`src/rtl/pmod_enc_decoder.sv`:
```
// Pmod ENC front end: 2-flop sync, per-pin debounce, quadrature decode and bounded position count.
// Define PMOD_ENC_WRAP_EN to wrap the count at its bounds instead of saturating.
module pmod_enc_decoder #(
    parameter int DEBOUNCE_CYCLES = 100_000,
    parameter int MAX_COUNT       = 19
) (
    input  logic       clk,
    input  logic       rst,
    input  logic       enc_a,
    input  logic       enc_b,
    input  logic       enc_btn,
    output logic [4:0] enc,
    output logic       step,
    output logic       dir,
    output logic       btn_db
);

    localparam int               CNT_W       = 20;
    localparam logic [CNT_W-1:0] DB_LAST     = CNT_W'(DEBOUNCE_CYCLES - 1);
    localparam logic [4:0]       MAX_C       = 5'(MAX_COUNT);
    localparam logic [2:0]       IDLE_LEVELS = 3'b011;

    typedef enum logic [2:0] {
        IDLE,
        CW1,
        CW2,
        CW3,
        CCW1,
        CCW2,
        CCW3
    } state_t;

    // Bit order for the pin vectors is {btn, b, a}.
    logic [2:0]            sync1_q, sync2_q;
    logic [2:0]            stable_q, stable_d;
    logic [2:0][CNT_W-1:0] cnt_q, cnt_d;
    state_t                state_q, state_d;
    logic                  lost_q, lost_d;
    logic                  cwEvt_q, cwEvt_d;
    logic                  ccwEvt_q, ccwEvt_d;
    logic                  btnPrev_q;
    logic [4:0]            enc_q, enc_d;
    logic                  step_q, step_d;
    logic                  dir_q, dir_d;
    logic [1:0]            ab;
    logic [1:0]            stateCode;
    logic                  btnRise;

    always_ff @(posedge clk) begin
        if (rst) begin
            sync1_q  <= IDLE_LEVELS;
            sync2_q  <= IDLE_LEVELS;
            stable_q <= IDLE_LEVELS;
            cnt_q    <= '0;
        end else begin
            sync1_q  <= {enc_btn, enc_b, enc_a};
            sync2_q  <= sync1_q;
            stable_q <= stable_d;
            cnt_q    <= cnt_d;
        end
    end

    always_comb begin
        stable_d = stable_q;
        cnt_d    = '0;
        for (int i = 0; i < 3; i++) begin
            if (sync2_q[i] != stable_q[i]) begin
                if (cnt_q[i] == DB_LAST) begin
                    stable_d[i] = ~stable_q[i];
                end else begin
                    cnt_d[i] = cnt_q[i] + 1'b1;
                end
            end
        end
    end

    assign ab      = {stable_q[0], stable_q[1]};
    assign btnRise = stable_q[2] & ~btnPrev_q;

    always_ff @(posedge clk) begin
        if (rst) begin
            state_q   <= IDLE;
            lost_q    <= 1'b0;
            cwEvt_q   <= 1'b0;
            ccwEvt_q  <= 1'b0;
            btnPrev_q <= 1'b0;
            enc_q     <= '0;
            step_q    <= 1'b0;
            dir_q     <= 1'b0;
        end else begin
            state_q   <= state_d;
            lost_q    <= lost_d;
            cwEvt_q   <= cwEvt_d;
            ccwEvt_q  <= ccwEvt_d;
            btnPrev_q <= stable_q[2];
            enc_q     <= enc_d;
            step_q    <= step_d;
            dir_q     <= dir_d;
        end
    end

    always_comb begin
        stateCode = 2'b11;
        case (state_q)
            CW1, CCW3: stateCode = 2'b01;
            CW2, CCW2: stateCode = 2'b00;
            CW3, CCW1: stateCode = 2'b10;
            default:   stateCode = 2'b11;
        endcase
    end

    // A double-bit jump parks the FSM (lost) until the detent code is seen again.
    always_comb begin
        state_d  = state_q;
        lost_d   = lost_q;
        cwEvt_d  = 1'b0;
        ccwEvt_d = 1'b0;
        if (lost_q) begin
            if (ab == 2'b11) begin
                state_d = IDLE;
                lost_d  = 1'b0;
            end
        end else if ((ab ^ stateCode) == 2'b11) begin
            if (ab == 2'b11) begin
                state_d = IDLE;
            end else begin
                lost_d = 1'b1;
            end
        end else begin
            case (state_q)
                IDLE: begin
                    if (ab == 2'b01) state_d = CW1;
                    else if (ab == 2'b10) state_d = CCW1;
                end
                CW1: begin
                    if (ab == 2'b00) state_d = CW2;
                    else if (ab == 2'b11) state_d = IDLE;
                end
                CW2: begin
                    if (ab == 2'b10) state_d = CW3;
                    else if (ab == 2'b01) state_d = CW1;
                end
                CW3: begin
                    if (ab == 2'b11) begin
                        state_d = IDLE;
                        cwEvt_d = 1'b1;
                    end else if (ab == 2'b00) begin
                        state_d = CW2;
                    end
                end
                CCW1: begin
                    if (ab == 2'b00) state_d = CCW2;
                    else if (ab == 2'b11) state_d = IDLE;
                end
                CCW2: begin
                    if (ab == 2'b01) state_d = CCW3;
                    else if (ab == 2'b10) state_d = CCW1;
                end
                CCW3: begin
                    if (ab == 2'b11) begin
                        state_d  = IDLE;
                        ccwEvt_d = 1'b1;
                    end else if (ab == 2'b00) begin
                        state_d = CCW2;
                    end
                end
                default: state_d = IDLE;
            endcase
        end
    end

    // A button edge overrides a step arriving in the same cycle.
    always_comb begin
        enc_d  = enc_q;
        step_d = 1'b0;
        dir_d  = dir_q;
        if (btnRise) begin
            enc_d = '0;
        end else if (cwEvt_q) begin
            dir_d = 1'b1;
            if (enc_q < MAX_C) begin
                enc_d  = enc_q + 5'd1;
                step_d = 1'b1;
            end
`ifdef PMOD_ENC_WRAP_EN
            else begin
                enc_d  = '0;
                step_d = 1'b1;
            end
`endif
        end else if (ccwEvt_q) begin
            dir_d = 1'b0;
            if (enc_q != 5'd0) begin
                enc_d  = enc_q - 5'd1;
                step_d = 1'b1;
            end
`ifdef PMOD_ENC_WRAP_EN
            else begin
                enc_d  = MAX_C;
                step_d = 1'b1;
            end
`endif
        end
    end

    assign enc    = enc_q;
    assign step   = step_q;
    assign dir    = dir_q;
    assign btn_db = stable_q[2];

endmodule

```
`config.mk`:
```
export PLATFORM = asap7
export DESIGN_NAME = pmod_enc_decoder
export DESIGN_NICKNAME = d
export VERILOG_FILES = /design/src/rtl/pmod_enc_decoder.sv
export SDC_FILE = /design/constraint.sdc
export NUM_CORES = 1
export LEC_CHECK = 0
export BUFFER_PORTS_ARGS = -buffer_cell BUFx4_ASAP7_75t_R
export CAP_MARGIN = 20
export CORE_MARGIN = 1.5
export CORE_UTILIZATION = 68
export CORNER = WC
export CTS_BUF_LIST = BUFx4_ASAP7_75t_R
export CTS_CLUSTER_SIZE = 25
export DETAILED_ROUTE_END_ITERATION = 6
export PLACE_DENSITY = 0.92
export SYNTH_ARGS = -nofsm -noshare
export SYNTH_HDL_FRONTEND = slang
export SYNTH_SLANG_ARGS = --single-unit
export TNS_END_PERCENT = 20
```
`constraint.sdc`:
```
# times in ps, capacitances in fF
create_clock -name clk -period 795 [get_ports clk]
set_input_delay 39.75 -clock clk [delete_from_list [all_inputs] [get_ports clk]]
set_output_delay 39.75 -clock clk [all_outputs]
set_load 1 [all_outputs]
```
Word level (Yosys, flattened, before mapping)
Cells that the tools add are included.
{"block": "op_classes", "bitwise_logic": 12, "order_cmp": 1, "n_eq_ne": 20, "n_reduce_logical": 20, "add_sub_neg": 5, "mux": 30}
{"cell": "adder 20 x 1 -> 20 bit (second input constant)", "count": 3}
{"cell": "== test 20 x 17 -> 1 bit (second input constant)", "count": 3}
{"cell": "two-way mux 3 bit", "count": 14}
{"cell": "case mux 3 bit (7 select lines)", "count": 1}
{"cell": "two-way mux 5 bit", "count": 4}
{"cell": "!= test 5 bit (second input constant)", "count": 3}
{"cell": "two-way mux 1 bit", "count": 10}
{"cell": "NOT 1 bit", "count": 10}
{"cell": "== test 3 bit (second input constant)", "count": 3}
{"cell": "OR reduction 3 bit", "count": 3}
{"cell": "AND reduction 2 bit", "count": 4}
{"cell": "OR reduction 2 bit", "count": 4}
{"cell": "OR reduction 4 bit", "count": 2}
{"cell": "== test 2 bit (second input constant)", "count": 3}
{"cell": "== test 3 x 2 -> 1 bit (second input constant)", "count": 2}
{"cell": "case mux 2 bit (3 select lines)", "count": 1}
{"cell": "AND reduction 3 bit", "count": 2}
{"cell": "adder 5 x 1 -> 5 bit (second input constant)", "count": 1}
{"cell": "< comparator 5 bit (second input constant)", "count": 1}
{"cell": "nonzero test 5 bit", "count": 1}
{"cell": "subtractor 5 x 1 -> 5 bit (second input constant)", "count": 1}
{"cell": "nonzero test 2 bit", "count": 2}
{"cell": "== test 3 x 1 -> 1 bit (second input constant)", "count": 1}
{"cell": "logical NOT 3 bit", "count": 1}
{"cell": "6 further kinds", "count": 8}
{"block": "totals", "wordCells": 104, "in_bits": 5, "ff_bits": 83}

Logic depth before layout (Yosys ltp)
Gate-level depths: netlist of run 1.
{"block": "depth", "ltp_word": 7, "depth_mapped": 8}

Worst setup path after synthesis of run 1
Ideal clock, no wire load.
{"block": "synth_timing", "path_kind": "reg2reg", "from": "register cnt_q[40] (netlist name)", "to": "register cnt_q[59] (netlist name)", "stages_incl_launch_ff": 7, "required_time_ps": 767.5, "path_buffers": 1, "path_slack_ps": 324.7, "arrival_time_ps": 442.8, "setup_ps": 27.5, "cell_sequence": "DFFHQNx1 > OR5x1 > BUFx3 > OR4x1 > OR5x1 > XOR2x2 > AND2x4"}
{"block": "synth_between", "elab_chain_cells": 2, "elab_cells_between_ends": 3, "cone_classes": "1 x add/sub; 1 x eq/ne; 1 x reduce/logical"}
{"element": "start, declared", "line": "36", "text": "logic [2:0][CNT_W-1:0] cnt_q, cnt_d;"}
{"element": "start signal, assigned", "line": "59", "text": "cnt_q <= cnt_d;"}
{"element": "branches (longest 2 deep; another with adder 20 x 1 -> 20 bit)"}
Several ways; the timed one is not identified.
A chain may end at the register's enable or synchronous reset.

Worst setup path in the final report of run 1
{"block": "layout_timing", "from": "register cnt_q[20] (netlist name)", "to": "register cnt_q[38] (netlist name)"}
The elaborated chain is that of the path after synthesis.

==> out/qor.csv, run 1 <==
stage;metric;value;unit
logic_synthesis;top_reg_cell synth;DFFHQNx1;
logic_synthesis;flops & latches, synth;83;
layout;Final #Nets;414;
route;WL/cell;1.560;µm
timing;max-slew violations;0;
route;drt pass-1 iters;3;
route;DRC;0;
cts;CTS Buf Count;9;
logic_synthesis;ranking of synthesized cells by area;DFFHQNx1 45%, AND3x1 9.1%, NAND2x1 7.1%, OR3x1 5.0%, XOR2x2 4.2%;
worst_setup_path;Worst EP required;876;ps
cts;postcts setup bufs;0;
grt;global-route wire length before repair;1297;µm
timing;final setup fails;0;
logic_synthesis;Ys Warns;1;
logic_synthesis;most numerous cell in the Yosys netlist;DFFHQNx1;
floorplan;starting density of the core;70.67;%
logic_synthesis;post-synthesis cell type count;35;
cts;CTS Buffer Depth;2;
timing;Fmax achieved;1999;MHz
layout;footprint of the multi-input gates;27.67;µm²
floorplan;Core Footprint;76.52;µm²
power;LEAKAGE;766.7;nW
timing;clock skew;7.652;ps
placed_design;Routability Congestion;0.5429;
logic_synthesis;area leader, netlist;DFFHQNx1;
cts;PostCTS Resize Cnt;0;
grt;largest net degree at the start of global routing;20;
cts;clock latency on the worst-skew pair;96;ps
layout;n_diodes;0;
worst_setup_path;delay-heaviest family, CP;simple AND/OR/NAND/NOR gates;
grt;Total Routing Usage GR;6.866;%
timing;RSZ-0062 raised after global routing;false;
layout;synthesis-to-layout area growth;7.577;%
cts;CTS H-tree depth;3;
timing;worst-margin pin slew;204.7;ps
route;Routed WL;744;µm
power;maximum VDD drop;1.142;mV
floorplan;Rows;32;
worst_setup_path;CP Cell Sequence;OR5x2 > OR4x1 > OR3x1 > XOR2x2 > AND2x4;
route;post-route antenna net violation count;0;
worst_setup_path;critical path class;flop to flop;
timing;final hold viol count;0;
floorplan;Top Ports;13;
worst_setup_path;Worst EP arrival;581;ps
placed_design;Port Buffer Count;12;
timing;TNS Setup;0;ps
cts;clk sinks;83;
timing;crit path time final;500.3;ps
layout;FILL cells;357;
worst_setup_path;Max stage delay on crit path;109;ps
layout;share of cells above drive strength 1;25.91;%
timing;Slew headroom;36.02;%
cts;Root Driver;BUFx4;
worst_setup_path;Max FO, Critical Path;11;
worst_setup_path;nature of the critical path endpoint;flop;
route;Avg Vias per Cell;6.964;
floorplan;total die area;142.0;µm²
logic_synthesis;sequential share of the synthesized area;44.76;%
logic_synthesis;Cells after Synth;395;
floorplan;die height;11.92;µm
worst_setup_path;crit path launch type;flop;
worst_setup_path;Buf+Inv Stages, Crit Path;0;
floorplan;Die X;11.92;µm
worst_setup_path;Crit-path slowest cell;DFFHQNx1;
layout;Post-Layout Cell Count;477;
logic_synthesis;synth cell count leaders;83 x DFFHQNx1, 56 x AND3x1, 44 x NAND2x1, 31 x OR3x1, 24 x INVx1;
hold_path;HP Class;input pin to flop;
logic_synthesis;area fraction of the dominant cell type after synthesis;44.76;%
run;max-capacitance violation count;0;
cts;CTS tree;built;
power;Pwr Density;2734;mW/mm²
timing;part of the cycle the worst path needs;62.93;%
layout;Core Util, Final;76.03;%
logic_synthesis;per-instance average area after synthesis;0.1369;µm²
route;vias after detailed routing;3322;
cts;Post-CTS Hold Fix Bufs;4;
placed_design;Placed Instances;457;
route;Initial DRC Count;81;
logic_synthesis;Cell Area, Synth;54.08;µm²
placed_design;Final HPWL DP;523;µm
run_status;outcome;completed;
logic_synthesis;asr flop ratio synth;0;%
grt;Congestion Overflow GR;0;
layout;Seq. cell area;24.20;µm²
cts;clk slew on worst S/H paths;44;ps
grt;vias in the first global route;3141;
logic_synthesis;syn nets;401;
worst reg2reg max path: cells and delay by family, from the launching register on:
family                    cells  stage delay (ps)
DFF                           1              109
xor gates and xnor gates      1               60
and+or+nand+nor               4              317
placed cells by master, fill, tap and decap left out, drive strengths merged, types with 2 or more instances in the layout:
| cell | instances |
|---|---|
| DFFHQN | 83 |
| AND3 | 58 |
| NAND2 | 44 |
| OR3 | 31 |
| INV | 30 |
| BUF | 25 |
| AND2 | 21 |
| OR2 | 17 |
| XOR2 | 14 |
| OAI21 | 13 |
| OR4 | 12 |
| AND4 | 10 |
| OR5 | 9 |
| NOR2 | 8 |
| XNOR2 | 7 |
| AO32 | 6 |
| AO21 | 5 |
| OA211 | 5 |
| OA21 | 5 |
| AOI21 | 2 |
power breakdown:
group / leakage, nW / switching [mW] / internal (mW)
Clock: 27.7 / 0.0374 / 0.0209
Sequential: 213 / 0.000336 / 0.0969
Combinational: 526 / 0.00145 / 0.00138
Total: 767 / 0.0392 / 0.119
flip-flops by register name, indices dropped and copies added (netlist names):
name,flops
step,1
lost_q,1
cnt_q,60
enc,5
btnPrev_q,1
cwEvt_q,1
stable_q,3
ccwEvt_q,1
sync1_q,3
state_q,3
sync2_q,3
dir,1
through the flow:
step / hold slack (ps) / power [mW] / area [µm²] / worst slack, ps
2_1_floorplan: 49.38 / 0.1042 / 54.08 / 324.7
3_3_place_gp: 67.60 / 0.1047 / 56.02 / 304.8
3_5_place_dp: 69.03 / 0.1048 / 56.02 / 297.4
4_1_cts: 3.685 / 0.1597 / 58.17 / 297.0
5_1_grt: 1.070 / 0.1631 / 58.17 / 282.9
6_report: 5.679 / 0.1590 / 58.17 / 294.7
logic make-up (layout without fill, tap and decap cells):
family / count (synthesis) / in the layout / share of synthesized area, %
buffers and inverters: 38 / 56 / 4.071
adders and majority gates: 2 / 2 / 0.6201
DFF: 83 / 83 / 44.76
AOI/OAI and AO/OA: 39 / 39 / 8.223
xor gates and xnor gates: 21 / 21 / 6.228
and+or+nand+nor: 212 / 212 / 36.10
metal layers:
layer / global-route usage (%) / wire length [µm]
M2: 15.06 / 302
M3: 13.91 / 373
M4: 2.734 / 54
M5: 1.660 / 13
M6: 0 / 0
M7: 0 / 0
final timing paths:
| path | from | to | slack [ps] | cells after the start |
|---|---|---|---|---|
| max | cnt_q[20]$_SDFF_PP0_ | cnt_q[38]$_SDFF_PP0_ | 295 | 5 |
| max reg2reg | cnt_q[20]$_SDFF_PP0_ | cnt_q[38]$_SDFF_PP0_ | 295 | 5 |
| min reg2reg | sync1_q[0]$_SDFF_PP1_ | sync2_q[0]$_SDFF_PP1_ | 65 | 1 |
| min | rst | btnPrev_q$_SDFF_PP0_ | 6 | 3 |
layout make-up:
class | instances | share of cell area (%)
clock inverter | 7 | 1.629
inverter | 24 | 1.805
sequential | 83 | 41.60
multi-input combinational | 274 | 47.57
tap | 64 | 3.208
timing repair buffer | 16 | 2.607
clock buffer | 9 | 1.579
(Power assumes the default switching activity.)
==> inputs of run 2 (changes only) <==
--- a/config.mk
+++ b/config.mk
@@ -5,15 +5,16 @@
 export SDC_FILE = /design/constraint.sdc
 export NUM_CORES = 1
 export LEC_CHECK = 0
+export ABC_AREA = 1
 export BUFFER_PORTS_ARGS = -buffer_cell BUFx4_ASAP7_75t_R
 export CAP_MARGIN = 20
 export CORE_MARGIN = 1.5
-export CORE_UTILIZATION = 68
+export CORE_UTILIZATION = 64
 export CORNER = WC
 export CTS_BUF_LIST = BUFx4_ASAP7_75t_R
 export CTS_CLUSTER_SIZE = 25
 export DETAILED_ROUTE_END_ITERATION = 6
-export PLACE_DENSITY = 0.92
+export PLACE_DENSITY = 0.88
 export SYNTH_ARGS = -nofsm -noshare
 export SYNTH_HDL_FRONTEND = slang
 export SYNTH_SLANG_ARGS = --single-unit
==> constraint.sdc (replaced) <==
# times in ps, capacitances in fF
create_clock -name clk -period 525 [get_ports clk]
set_input_delay 26.25 -clock clk [delete_from_list [all_inputs] [get_ports clk]]
set_output_delay 26.25 -clock clk [all_outputs]
set_load 1 [all_outputs]
==> run 2 against run 1 <==
- critical path type unchanged
- maximum frequency grew 8.6%
- non-clock buffer count grew 5
- first-iteration DRC count rose by 65%
- sequential power is 52% higher
- final area is 23% higher
- sequential share of layout area decreased by 7.8 points
- worst setup slack got worse by 230 ps
- die area is 24% higher
==> out/qor.csv, run 2 <==
stage;metric;value;unit;change
worst_setup_path;R2R setup slack;64;ps;was 295 ps
layout;share of cells above drive strength 1;25.18;%;was 25.91%
cts;CTS tree;built;;unchanged
cts;CTS Buf Count;9;;unchanged
logic_synthesis;asr flop ratio synth;0;%;unchanged
timing;Slew headroom;36.73;%;was 36.02%
power;Internal;178.3;µW;was 119.1 µW
worst_setup_path;crit path launch type;flop;;unchanged
logic_synthesis;Cell Area, Synth;67.86;µm²;was 54.08 µm²
logic_synthesis;sequential share of the synthesized area;35.67;%;was 44.76%
worst_setup_path;Max FO, Critical Path;12;;was 11
timing;Final WS setup;64.45;ps;was 294.7 ps
logic_synthesis;Ys Warns;1;;unchanged
timing;WHS;15.58;ps;was 5.679 ps
logic_synthesis;ranking of synthesized cells by area;DFFHQNx1 36%, NOR2x1 8.4%, XOR2x2 6.1%, NAND2x1 6.1%, AND3x1 5.5%;;was DFFHQNx1 45%, AND3x1 9.1%, NAND2x1 7.1%, OR3x1 5.0%, XOR2x2 4.2%
worst_setup_path;R2R depth;6;;was 5
worst_setup_path;delay-heaviest family, CP;flip-flops;;was simple AND/OR/NAND/NOR gates
floorplan;Die X;13.30;µm;was 11.92 µm
run_status;outcome;completed;;unchanged
worst_setup_path;most used cell, CP;AOI21x1;;
floorplan;Top Ports;13;;unchanged
power;Clk pwr share;33.0;%;was 36.6%
route;WL/cell;1.530;µm;was 1.560 µm
floorplan;Core Footprint;102.5;µm²;was 76.52 µm²
cts;clk sinks;83;;unchanged
logic_synthesis;flops & latches, synth;83;;unchanged
layout;most frequent cells in the layout;83 x DFFHQNx1, 72 x INVx1, 65 x NOR2x1;;was 83 x DFFHQNx1, 56 x AND3x1, 44 x NAND2x1
worst_setup_path;Crit-path slowest cell;DFFHQNx1;;unchanged
cts;CTS H-tree depth;3;;unchanged
layout;synthesis-to-layout area growth;5.630;%;was 7.577%
worst_setup_path;Buf+Inv Stages, Crit Path;2;;was 0
route;vias after detailed routing;4141;;was 3322
timing;max-slew violations;0;;unchanged
grt;largest net degree at the start of global routing;15;;was 20
logic_synthesis;post-synthesis cell type count;36;;was 35
layout;max FFs per register;60;;unchanged
timing;final hold viol count;0;;unchanged
worst_setup_path;Max stage delay on crit path;139;ps;was 109 ps
grt;Total Routing Usage GR;7.028;%;was 6.866%
power;Sw Share;22.24;%;was 24.64%
route;drt pass-1 iters;4;;was 3
cts;Root Driver;BUFx4;;unchanged
cts;CTS Buffer Depth;2;;unchanged
route;wire length on M3;503;µm;was 373 µm
hold_path;Worst Hold Launch;rst;;unchanged
worst_setup_path;critical path class;flop to flop;;unchanged
worst_setup_path;CP Cell Sequence;XNOR2x2 > NOR2x1 > INVx1 > AOI21x1 > INVx2 > AOI21x1;;was OR5x2 > OR4x1 > OR3x1 > XOR2x2 > AND2x4
grt;global-route wire length before repair;1696;µm;was 1297 µm
route;DR WL M4;58;µm;was 54 µm
floorplan;starting density of the core;66.20;%;was 70.67%
logic_synthesis;synth cell count leaders;83 x DFFHQNx1, 72 x INVx1, 65 x NOR2x1, 47 x NAND2x1, 43 x AND3x1;;was 83 x DFFHQNx1, 56 x AND3x1, 44 x NAND2x1, 31 x OR3x1, 24 x INVx1
timing;RSZ-0062 raised after global routing;false;;unchanged
timing;crit path time final;460.5;ps;was 500.3 ps
route;post-route antenna net violation count;0;;unchanged
power;sequential cell fraction of total power;64.1;%;was 61.2%
hold_path;HP Class;input pin to flop;;unchanged
logic_synthesis;area leader, netlist;DFFHQNx1;;unchanged
layout;FILL cells;495;;was 357
placed_design;Port Buffer Count;12;;unchanged
route;DRC;0;;unchanged
hold_path;Hold Path Sink;stable_q[1]$_SDFFE_PP1P_;;was btnPrev_q$_SDFF_PP0_
layout;commonest non-fill, non-tap cell in the layout;DFFHQNx1;;unchanged
floorplan;total die area;176.8;µm²;was 142.0 µm²
grt;Congestion Overflow GR;0;;unchanged
route;Avg Vias per Cell;6.573;;was 6.964
timing;worst-margin pin slew;202.5;ps;was 204.7 ps
logic_synthesis;Cells after Synth;533;;was 395
timing;part of the cycle the worst path needs;87.72;%;was 62.93%
run;max-capacitance violation count;0;;unchanged
layout;largest reg by FF count;cnt_q;;unchanged
placed_design;Final HPWL DP;736.7;µm;was 523 µm
logic_synthesis;syn nets;539;;was 401
logic_synthesis;top_reg_cell synth;DFFHQNx1;;unchanged
layout;n_diodes;0;;unchanged
floorplan;Rows;37;;was 32
worst_setup_path;Worst EP required;593;ps;was 876 ps
route;Initial DRC Count;134;;was 81
logic_synthesis;area fraction of the dominant cell type after synthesis;35.67;%;was 44.76%
floorplan;die height;13.30;µm;was 11.92 µm
grt;vias in the first global route;3986;;was 3141
hold_path;Hold Path Cell Cnt;4;;was 3
placed_design;Place WS;64.99;ps;was 297.4 ps
worst_setup_path;Worst EP arrival;529;ps;was 581 ps
route;Routed WL;964;µm;was 744 µm
power;maximum VDD drop;1.492;mV;was 1.142 mV
timing;Fmax achieved;2171;MHz;was 1999 MHz
cts;clk slew on worst S/H paths;36;ps;was 44 ps
timing;clock skew;6.450;ps;was 7.652 ps
power;combinational power share;2.8;%;was 2.1%
layout;Final #Nets;558;;was 414
power;Psw;51.23;µW;was 39.18 µW
power;LEAKAGE;886.8;nW;was 766.7 nW
cts;postcts setup bufs;0;;unchanged
logic_synthesis;per-instance average area after synthesis;0.1273;µm²;was 0.1369 µm²
worst_setup_path;reg2reg start;stable_q[0]$_SDFFE_PP1P_;;was cnt_q[20]$_SDFF_PP0_
timing;TNS Setup;0;ps;unchanged
logic_synthesis;most numerous cell in the Yosys netlist;DFFHQNx1;;unchanged
worst_setup_path;nature of the critical path endpoint;flop;;unchanged
route;wire length on M2;379;µm;was 302 µm
placed_design;Routability Congestion;0.5174;;was 0.5429
power;Pwr Density;3215;mW/mm²;was 2734 mW/mm²
timing;final setup fails;0;;unchanged
cts;clock latency on the worst-skew pair;93;ps;was 96 ps
worst_setup_path;Reg-to-Reg End;cnt_q[16]$_SDFF_PP0_;;was cnt_q[38]$_SDFF_PP0_
[run 2: what timing repair did]
| item | in CTS | in global routing |
|---|---|---|
| endpoints found under the hold margin | 7 | 2 |
| setup endpoints to repair | 0 | 0 |
| resized for setup | 0 | 0 |
| hold buffers | 6 | 2 |
[run 2: power groups by stage]
stage,Clock (mW),Sequential (mW),Combinational (mW)
after floorplan,0,0.154,0.00530
after global placement,0,0.154,0.00574
after detailed placement,0,0.154,0.00581
after CTS,0.0768,0.148,0.00641
after global routing,0.0820,0.148,0.00690
final,0.0761,0.148,0.00655
[run 2: cells by family after synthesis]
group	share of synthesized area [%]
simple gates	35.73
fa+ha+maj	0.3008
buf+inv	7.349
compound gates	13.86
flops	35.67
xor+xnor	7.091
[run 2: layout make-up]
type | count | area [µm²] | area share (%)
flip-flops and latches | 83 | 24.20 | 33.77
well taps | 74 | 2.158 | 3.011
clock buffers | 10 | 1.021 | 1.424
clock inverters | 5 | 0.2916 | 0.4068
repair buffers | 21 | 1.895 | 2.644
inverters | 77 | 3.441 | 4.801
multi-input cells | 360 | 38.67 | 53.95
[run 2: how the worst max path moves through the flow]
| stage | start | endpoint | slack (ps) | cells after the start |
|---|---|---|---|---|
| after floorplan | cnt_q[20]$_SDFF_PP0_ | cnt_q[37]$_SDFF_PP0_ | 139 | 8 |
| after global placement | cnt_q[40]$_SDFF_PP0_ | cnt_q[56]$_SDFF_PP0_ | 75 | 7 |
| after detailed placement | cnt_q[40]$_SDFF_PP0_ | cnt_q[56]$_SDFF_PP0_ | 65 | 7 |
| after CTS | stable_q[0]$_SDFFE_PP1P_ | cnt_q[16]$_SDFF_PP0_ | 64 | 6 |
| after global routing | stable_q[0]$_SDFFE_PP1P_ | cnt_q[17]$_SDFF_PP0_ | 41 | 6 |
| final | stable_q[0]$_SDFFE_PP1P_ | cnt_q[16]$_SDFF_PP0_ | 64 | 6 |
[run 2: through the flow]
step	power (mW)	cell area, µm²	util, %	instances
after CTS	0.2310	71.53	69.79	628
after global routing	0.2365	71.68	69.93	630
final	0.2304	71.68	69.93	630
after floorplan	0.1591	67.86	-	533
after global placement	0.1595	69.78	68.08	607
after detailed placement	0.1596	69.78	68.08	607
[run 2: worst min-delay path: stages]
cell     delay (ps)
BUFx2            23
BUFx4            49
AOI21x1          18
OAI21x1          13
[run 2: metal layers]
metal	part of all wire, %	global-route usage (%)	up-vias
M3	52	14.58	158
M2	39	15.49	2217
M7	0	0	-
M4	6.0	1.886	23
M1	-	-	1743
M5	2.4	2.188	0
M6	0	0	0
==> inputs of run 3 (changes only) <==
--- a/config.mk
+++ b/config.mk
@@ -8,13 +8,15 @@
 export ABC_AREA = 1
 export BUFFER_PORTS_ARGS = -buffer_cell BUFx4_ASAP7_75t_R
 export CAP_MARGIN = 20
+export CELL_PAD_IN_SITES_DETAIL_PLACEMENT = 1
+export CELL_PAD_IN_SITES_GLOBAL_PLACEMENT = 1
 export CORE_MARGIN = 1.5
-export CORE_UTILIZATION = 64
+export CORE_UTILIZATION = 51
 export CORNER = WC
 export CTS_BUF_LIST = BUFx4_ASAP7_75t_R
 export CTS_CLUSTER_SIZE = 25
 export DETAILED_ROUTE_END_ITERATION = 6
-export PLACE_DENSITY = 0.88
+export PLACE_DENSITY = 0.87
 export SYNTH_ARGS = -nofsm -noshare
 export SYNTH_HDL_FRONTEND = slang
 export SYNTH_SLANG_ARGS = --single-unit
==> run 3 against run 2 <==
- core utilization fell by 15 points
- flip-flop and latch count did not move
- first-iteration DRC count decreased by 48%
- sequential share of layout area shrank 0.18 points
==> out/qor.csv, run 3 (same netlist as run 2, synthesis figures left out) <==
stage;metric;value;unit;change
layout;synthesis-to-layout area growth;6.210;%;was 5.630%
timing;part of the cycle the worst path needs;81.84;%;was 87.72%
floorplan;total die area;211.2;µm²;was 176.8 µm²
run;max-capacitance violation count;0;;unchanged
cts;clock latency on the worst-skew pair;93;ps;about the same
layout;max FFs per register;60;;unchanged
hold_path;Hold Path Cell Cnt;4;;unchanged
timing;RSZ-0062 raised after global routing;false;;unchanged
worst_setup_path;Worst EP required;599;ps;was 593 ps
floorplan;starting density of the core;52.02;%;was 66.20%
cts;clk slew on worst S/H paths;35;ps;was 36 ps
layout;largest reg by FF count;cnt_q;;unchanged
worst_setup_path;nature of the critical path endpoint;flop;;unchanged
route;Routed WL;1058;µm;was 964 µm
floorplan;die height;14.53;µm;was 13.30 µm
cts;CTS tree;built;;unchanged
worst_setup_path;R2R depth;8;;was 6
layout;commonest non-fill, non-tap cell in the layout;DFFHQNx1;;unchanged
placed_design;Routability Congestion;0.5296;;was 0.5174
power;Pwr Density;3190;mW/mm²;was 3215 mW/mm²
cts;Root Driver;BUFx4;;unchanged
route;post-route antenna net violation count;0;;unchanged
route;DRC;0;;unchanged
timing;worst-margin pin slew;168.9;ps;was 202.5 ps
hold_path;Worst Hold Launch;rst;;unchanged
worst_setup_path;Crit. Startpoint;cnt_q[40]$_SDFF_PP0_;;was stable_q[0]$_SDFFE_PP1P_
timing;final setup fails;0;;unchanged
cts;clk sinks;83;;unchanged
placed_design;Post-DP Area;70.22;µm²;was 69.78 µm²
worst_setup_path;R2R setup slack;95;ps;was 64 ps
route;vias after detailed routing;4065;;was 4141
cts;postcts setup bufs;0;;unchanged
grt;largest net degree at the start of global routing;19;;was 15
placed_design;Port Buffer Count;12;;unchanged
grt;Total Routing Usage GR;6.464;%;was 7.028%
route;drt pass-1 iters;3;;was 4
route;Initial DRC Count;70;;was 134
cts;CTS H-tree depth;3;;unchanged
worst_setup_path;most used cell, CP;NOR2x1;;was AOI21x1
placed_design;Final HPWL DP;822.6;µm;was 736.7 µm
cts;CTS Buffer Depth;2;;unchanged
floorplan;Top Ports;13;;unchanged
grt;global-route wire length before repair;1839;µm;was 1696 µm
layout;fin area;72.07;µm²;was 71.68 µm²
worst_setup_path;Reg-to-Reg End;cnt_q[49]$_SDFF_PP0_;;was cnt_q[16]$_SDFF_PP0_
grt;Congestion Overflow GR;0;;unchanged
timing;TNS Setup;0;ps;unchanged
layout;Final #Nets;560;;was 558
worst_setup_path;crit path launch type;flop;;unchanged
timing;Fmax achieved;2327;MHz;was 2171 MHz
worst_setup_path;Buf+Inv Stages, Crit Path;1;;was 2
worst_setup_path;Max FO, Critical Path;18;;was 12
layout;most frequent cells in the layout;83 x DFFHQNx1, 72 x INVx1, 65 x NOR2x1;;unchanged
floorplan;Rows;42;;was 37
timing;clock skew;6.152;ps;was 6.450 ps
floorplan;Core Footprint;130.4;µm²;was 102.5 µm²
layout;n_diodes;0;;unchanged
timing;Slew headroom;47.22;%;was 36.73%
power;LEAKAGE;890.7;nW;was 886.8 nW
worst_setup_path;critical path class;flop to flop;;unchanged
power;Final Power;229.9;µW;was 230.4 µW
hold_path;Hold Path Sink;stable_q[1]$_SDFFE_PP1P_;;unchanged
power;maximum VDD drop;1.167;mV;was 1.492 mV
cts;CTS Buf Count;9;;unchanged
hold_path;HP Class;input pin to flop;;unchanged
layout;share of cells above drive strength 1;25.31;%;was 25.18%
run_status;outcome;completed;;unchanged
worst_setup_path;Crit-path slowest cell;DFFHQNx1;;unchanged
timing;max-slew violations;0;;unchanged
route;Avg Vias per Cell;6.342;;was 6.573
timing;crit path time final;429.6;ps;was 460.5 ps
worst_setup_path;Worst EP arrival;504;ps;was 529 ps
floorplan;Die X;14.53;µm;was 13.30 µm
route;WL/cell;1.651;µm;was 1.530 µm
worst_setup_path;reg2reg start;cnt_q[40]$_SDFF_PP0_;;was stable_q[0]$_SDFFE_PP1P_
layout;Core Util, Final;55.25;%;was 69.93%
worst_setup_path;CP Cell Sequence;NOR2x2 > NAND2x2 > NOR2x1 > NAND3x1 > OAI21x1 > BUFx3 > NOR2x1 > AND2x2;;was XNOR2x2 > NOR2x1 > INVx1 > AOI21x1 > INVx2 > AOI21x1
timing;final hold viol count;0;;unchanged
grt;vias in the first global route;4236;;was 3986
worst_setup_path;Max stage delay on crit path;100;ps;was 139 ps
worst_setup_path;delay-heaviest family, CP;simple AND/OR/NAND/NOR gates;;was flip-flops
## run 3: cell types whose count changed in the layout (fill, tap and decap cells not counted)
| cell | delta |
|---|---|
| INVx2 | -2 |
| INVx3 | +1 |
| BUFx2 | +2 |
## run 3: tightest hold or removal path, stage by stage
cell and delay, ps:
BUFx2 23, BUFx4 49, AOI21x1 18, OAI21x1 13
## run 3: worst max path at each step
stage                                      end  depth (start not counted)
final                     cnt_q[49]$_SDFF_PP0_                          8
after global routing      cnt_q[49]$_SDFF_PP0_                          8
after CTS                 cnt_q[52]$_SDFF_PP0_                          8
after detailed placement  cnt_q[52]$_SDFF_PP0_                          8
after global placement    cnt_q[52]$_SDFF_PP0_                          8
after floorplan           cnt_q[37]$_SDFF_PP0_                          8
## run 3: per-stage QoR
stage	std cells	setup slack (ps)	hold slack, ps
6_report	641	95.35	14.60
3_3_place_gp	619	112.8	67.74
2_1_floorplan	533	139.3	37.21
3_5_place_dp	619	98.80	69.08
4_1_cts	639	97.68	1.204
5_1_grt	641	78.67	8.664
## run 3: repair_timing
action                                 CTS  global route
resized for setup                        0             0
hold buffers                             6             2
endpoints found under the hold margin    7             2
## run 3: cell type report
class                      count  area, µm²
fill                         925      58.36
timing repair buffer          23      2.041
sequential                    83      24.20
clock buffer                  10      1.021
inverter                      77      3.441
clock inverter                 4     0.2479
tap                           84      2.449
multi-input combinational    360      38.67
## run 3: where the power goes
group	internal [mW]	switching, mW
Sequential	0.147	0.000493
Clock	0.0286	0.0468
Combinational	0.00252	0.00348
## run 3: routing by layer
metal / GRT usage, % / wire length (µm) / vias up
M1: - / - / 1746
M2: 13.78 / 449 / 2227
M3: 14.01 / 553 / 76
M4: 1.458 / 35 / 16
M5: 1.901 / 19 / 0
M6: 0 / 0 / 0
M7: 0 / 0 / -
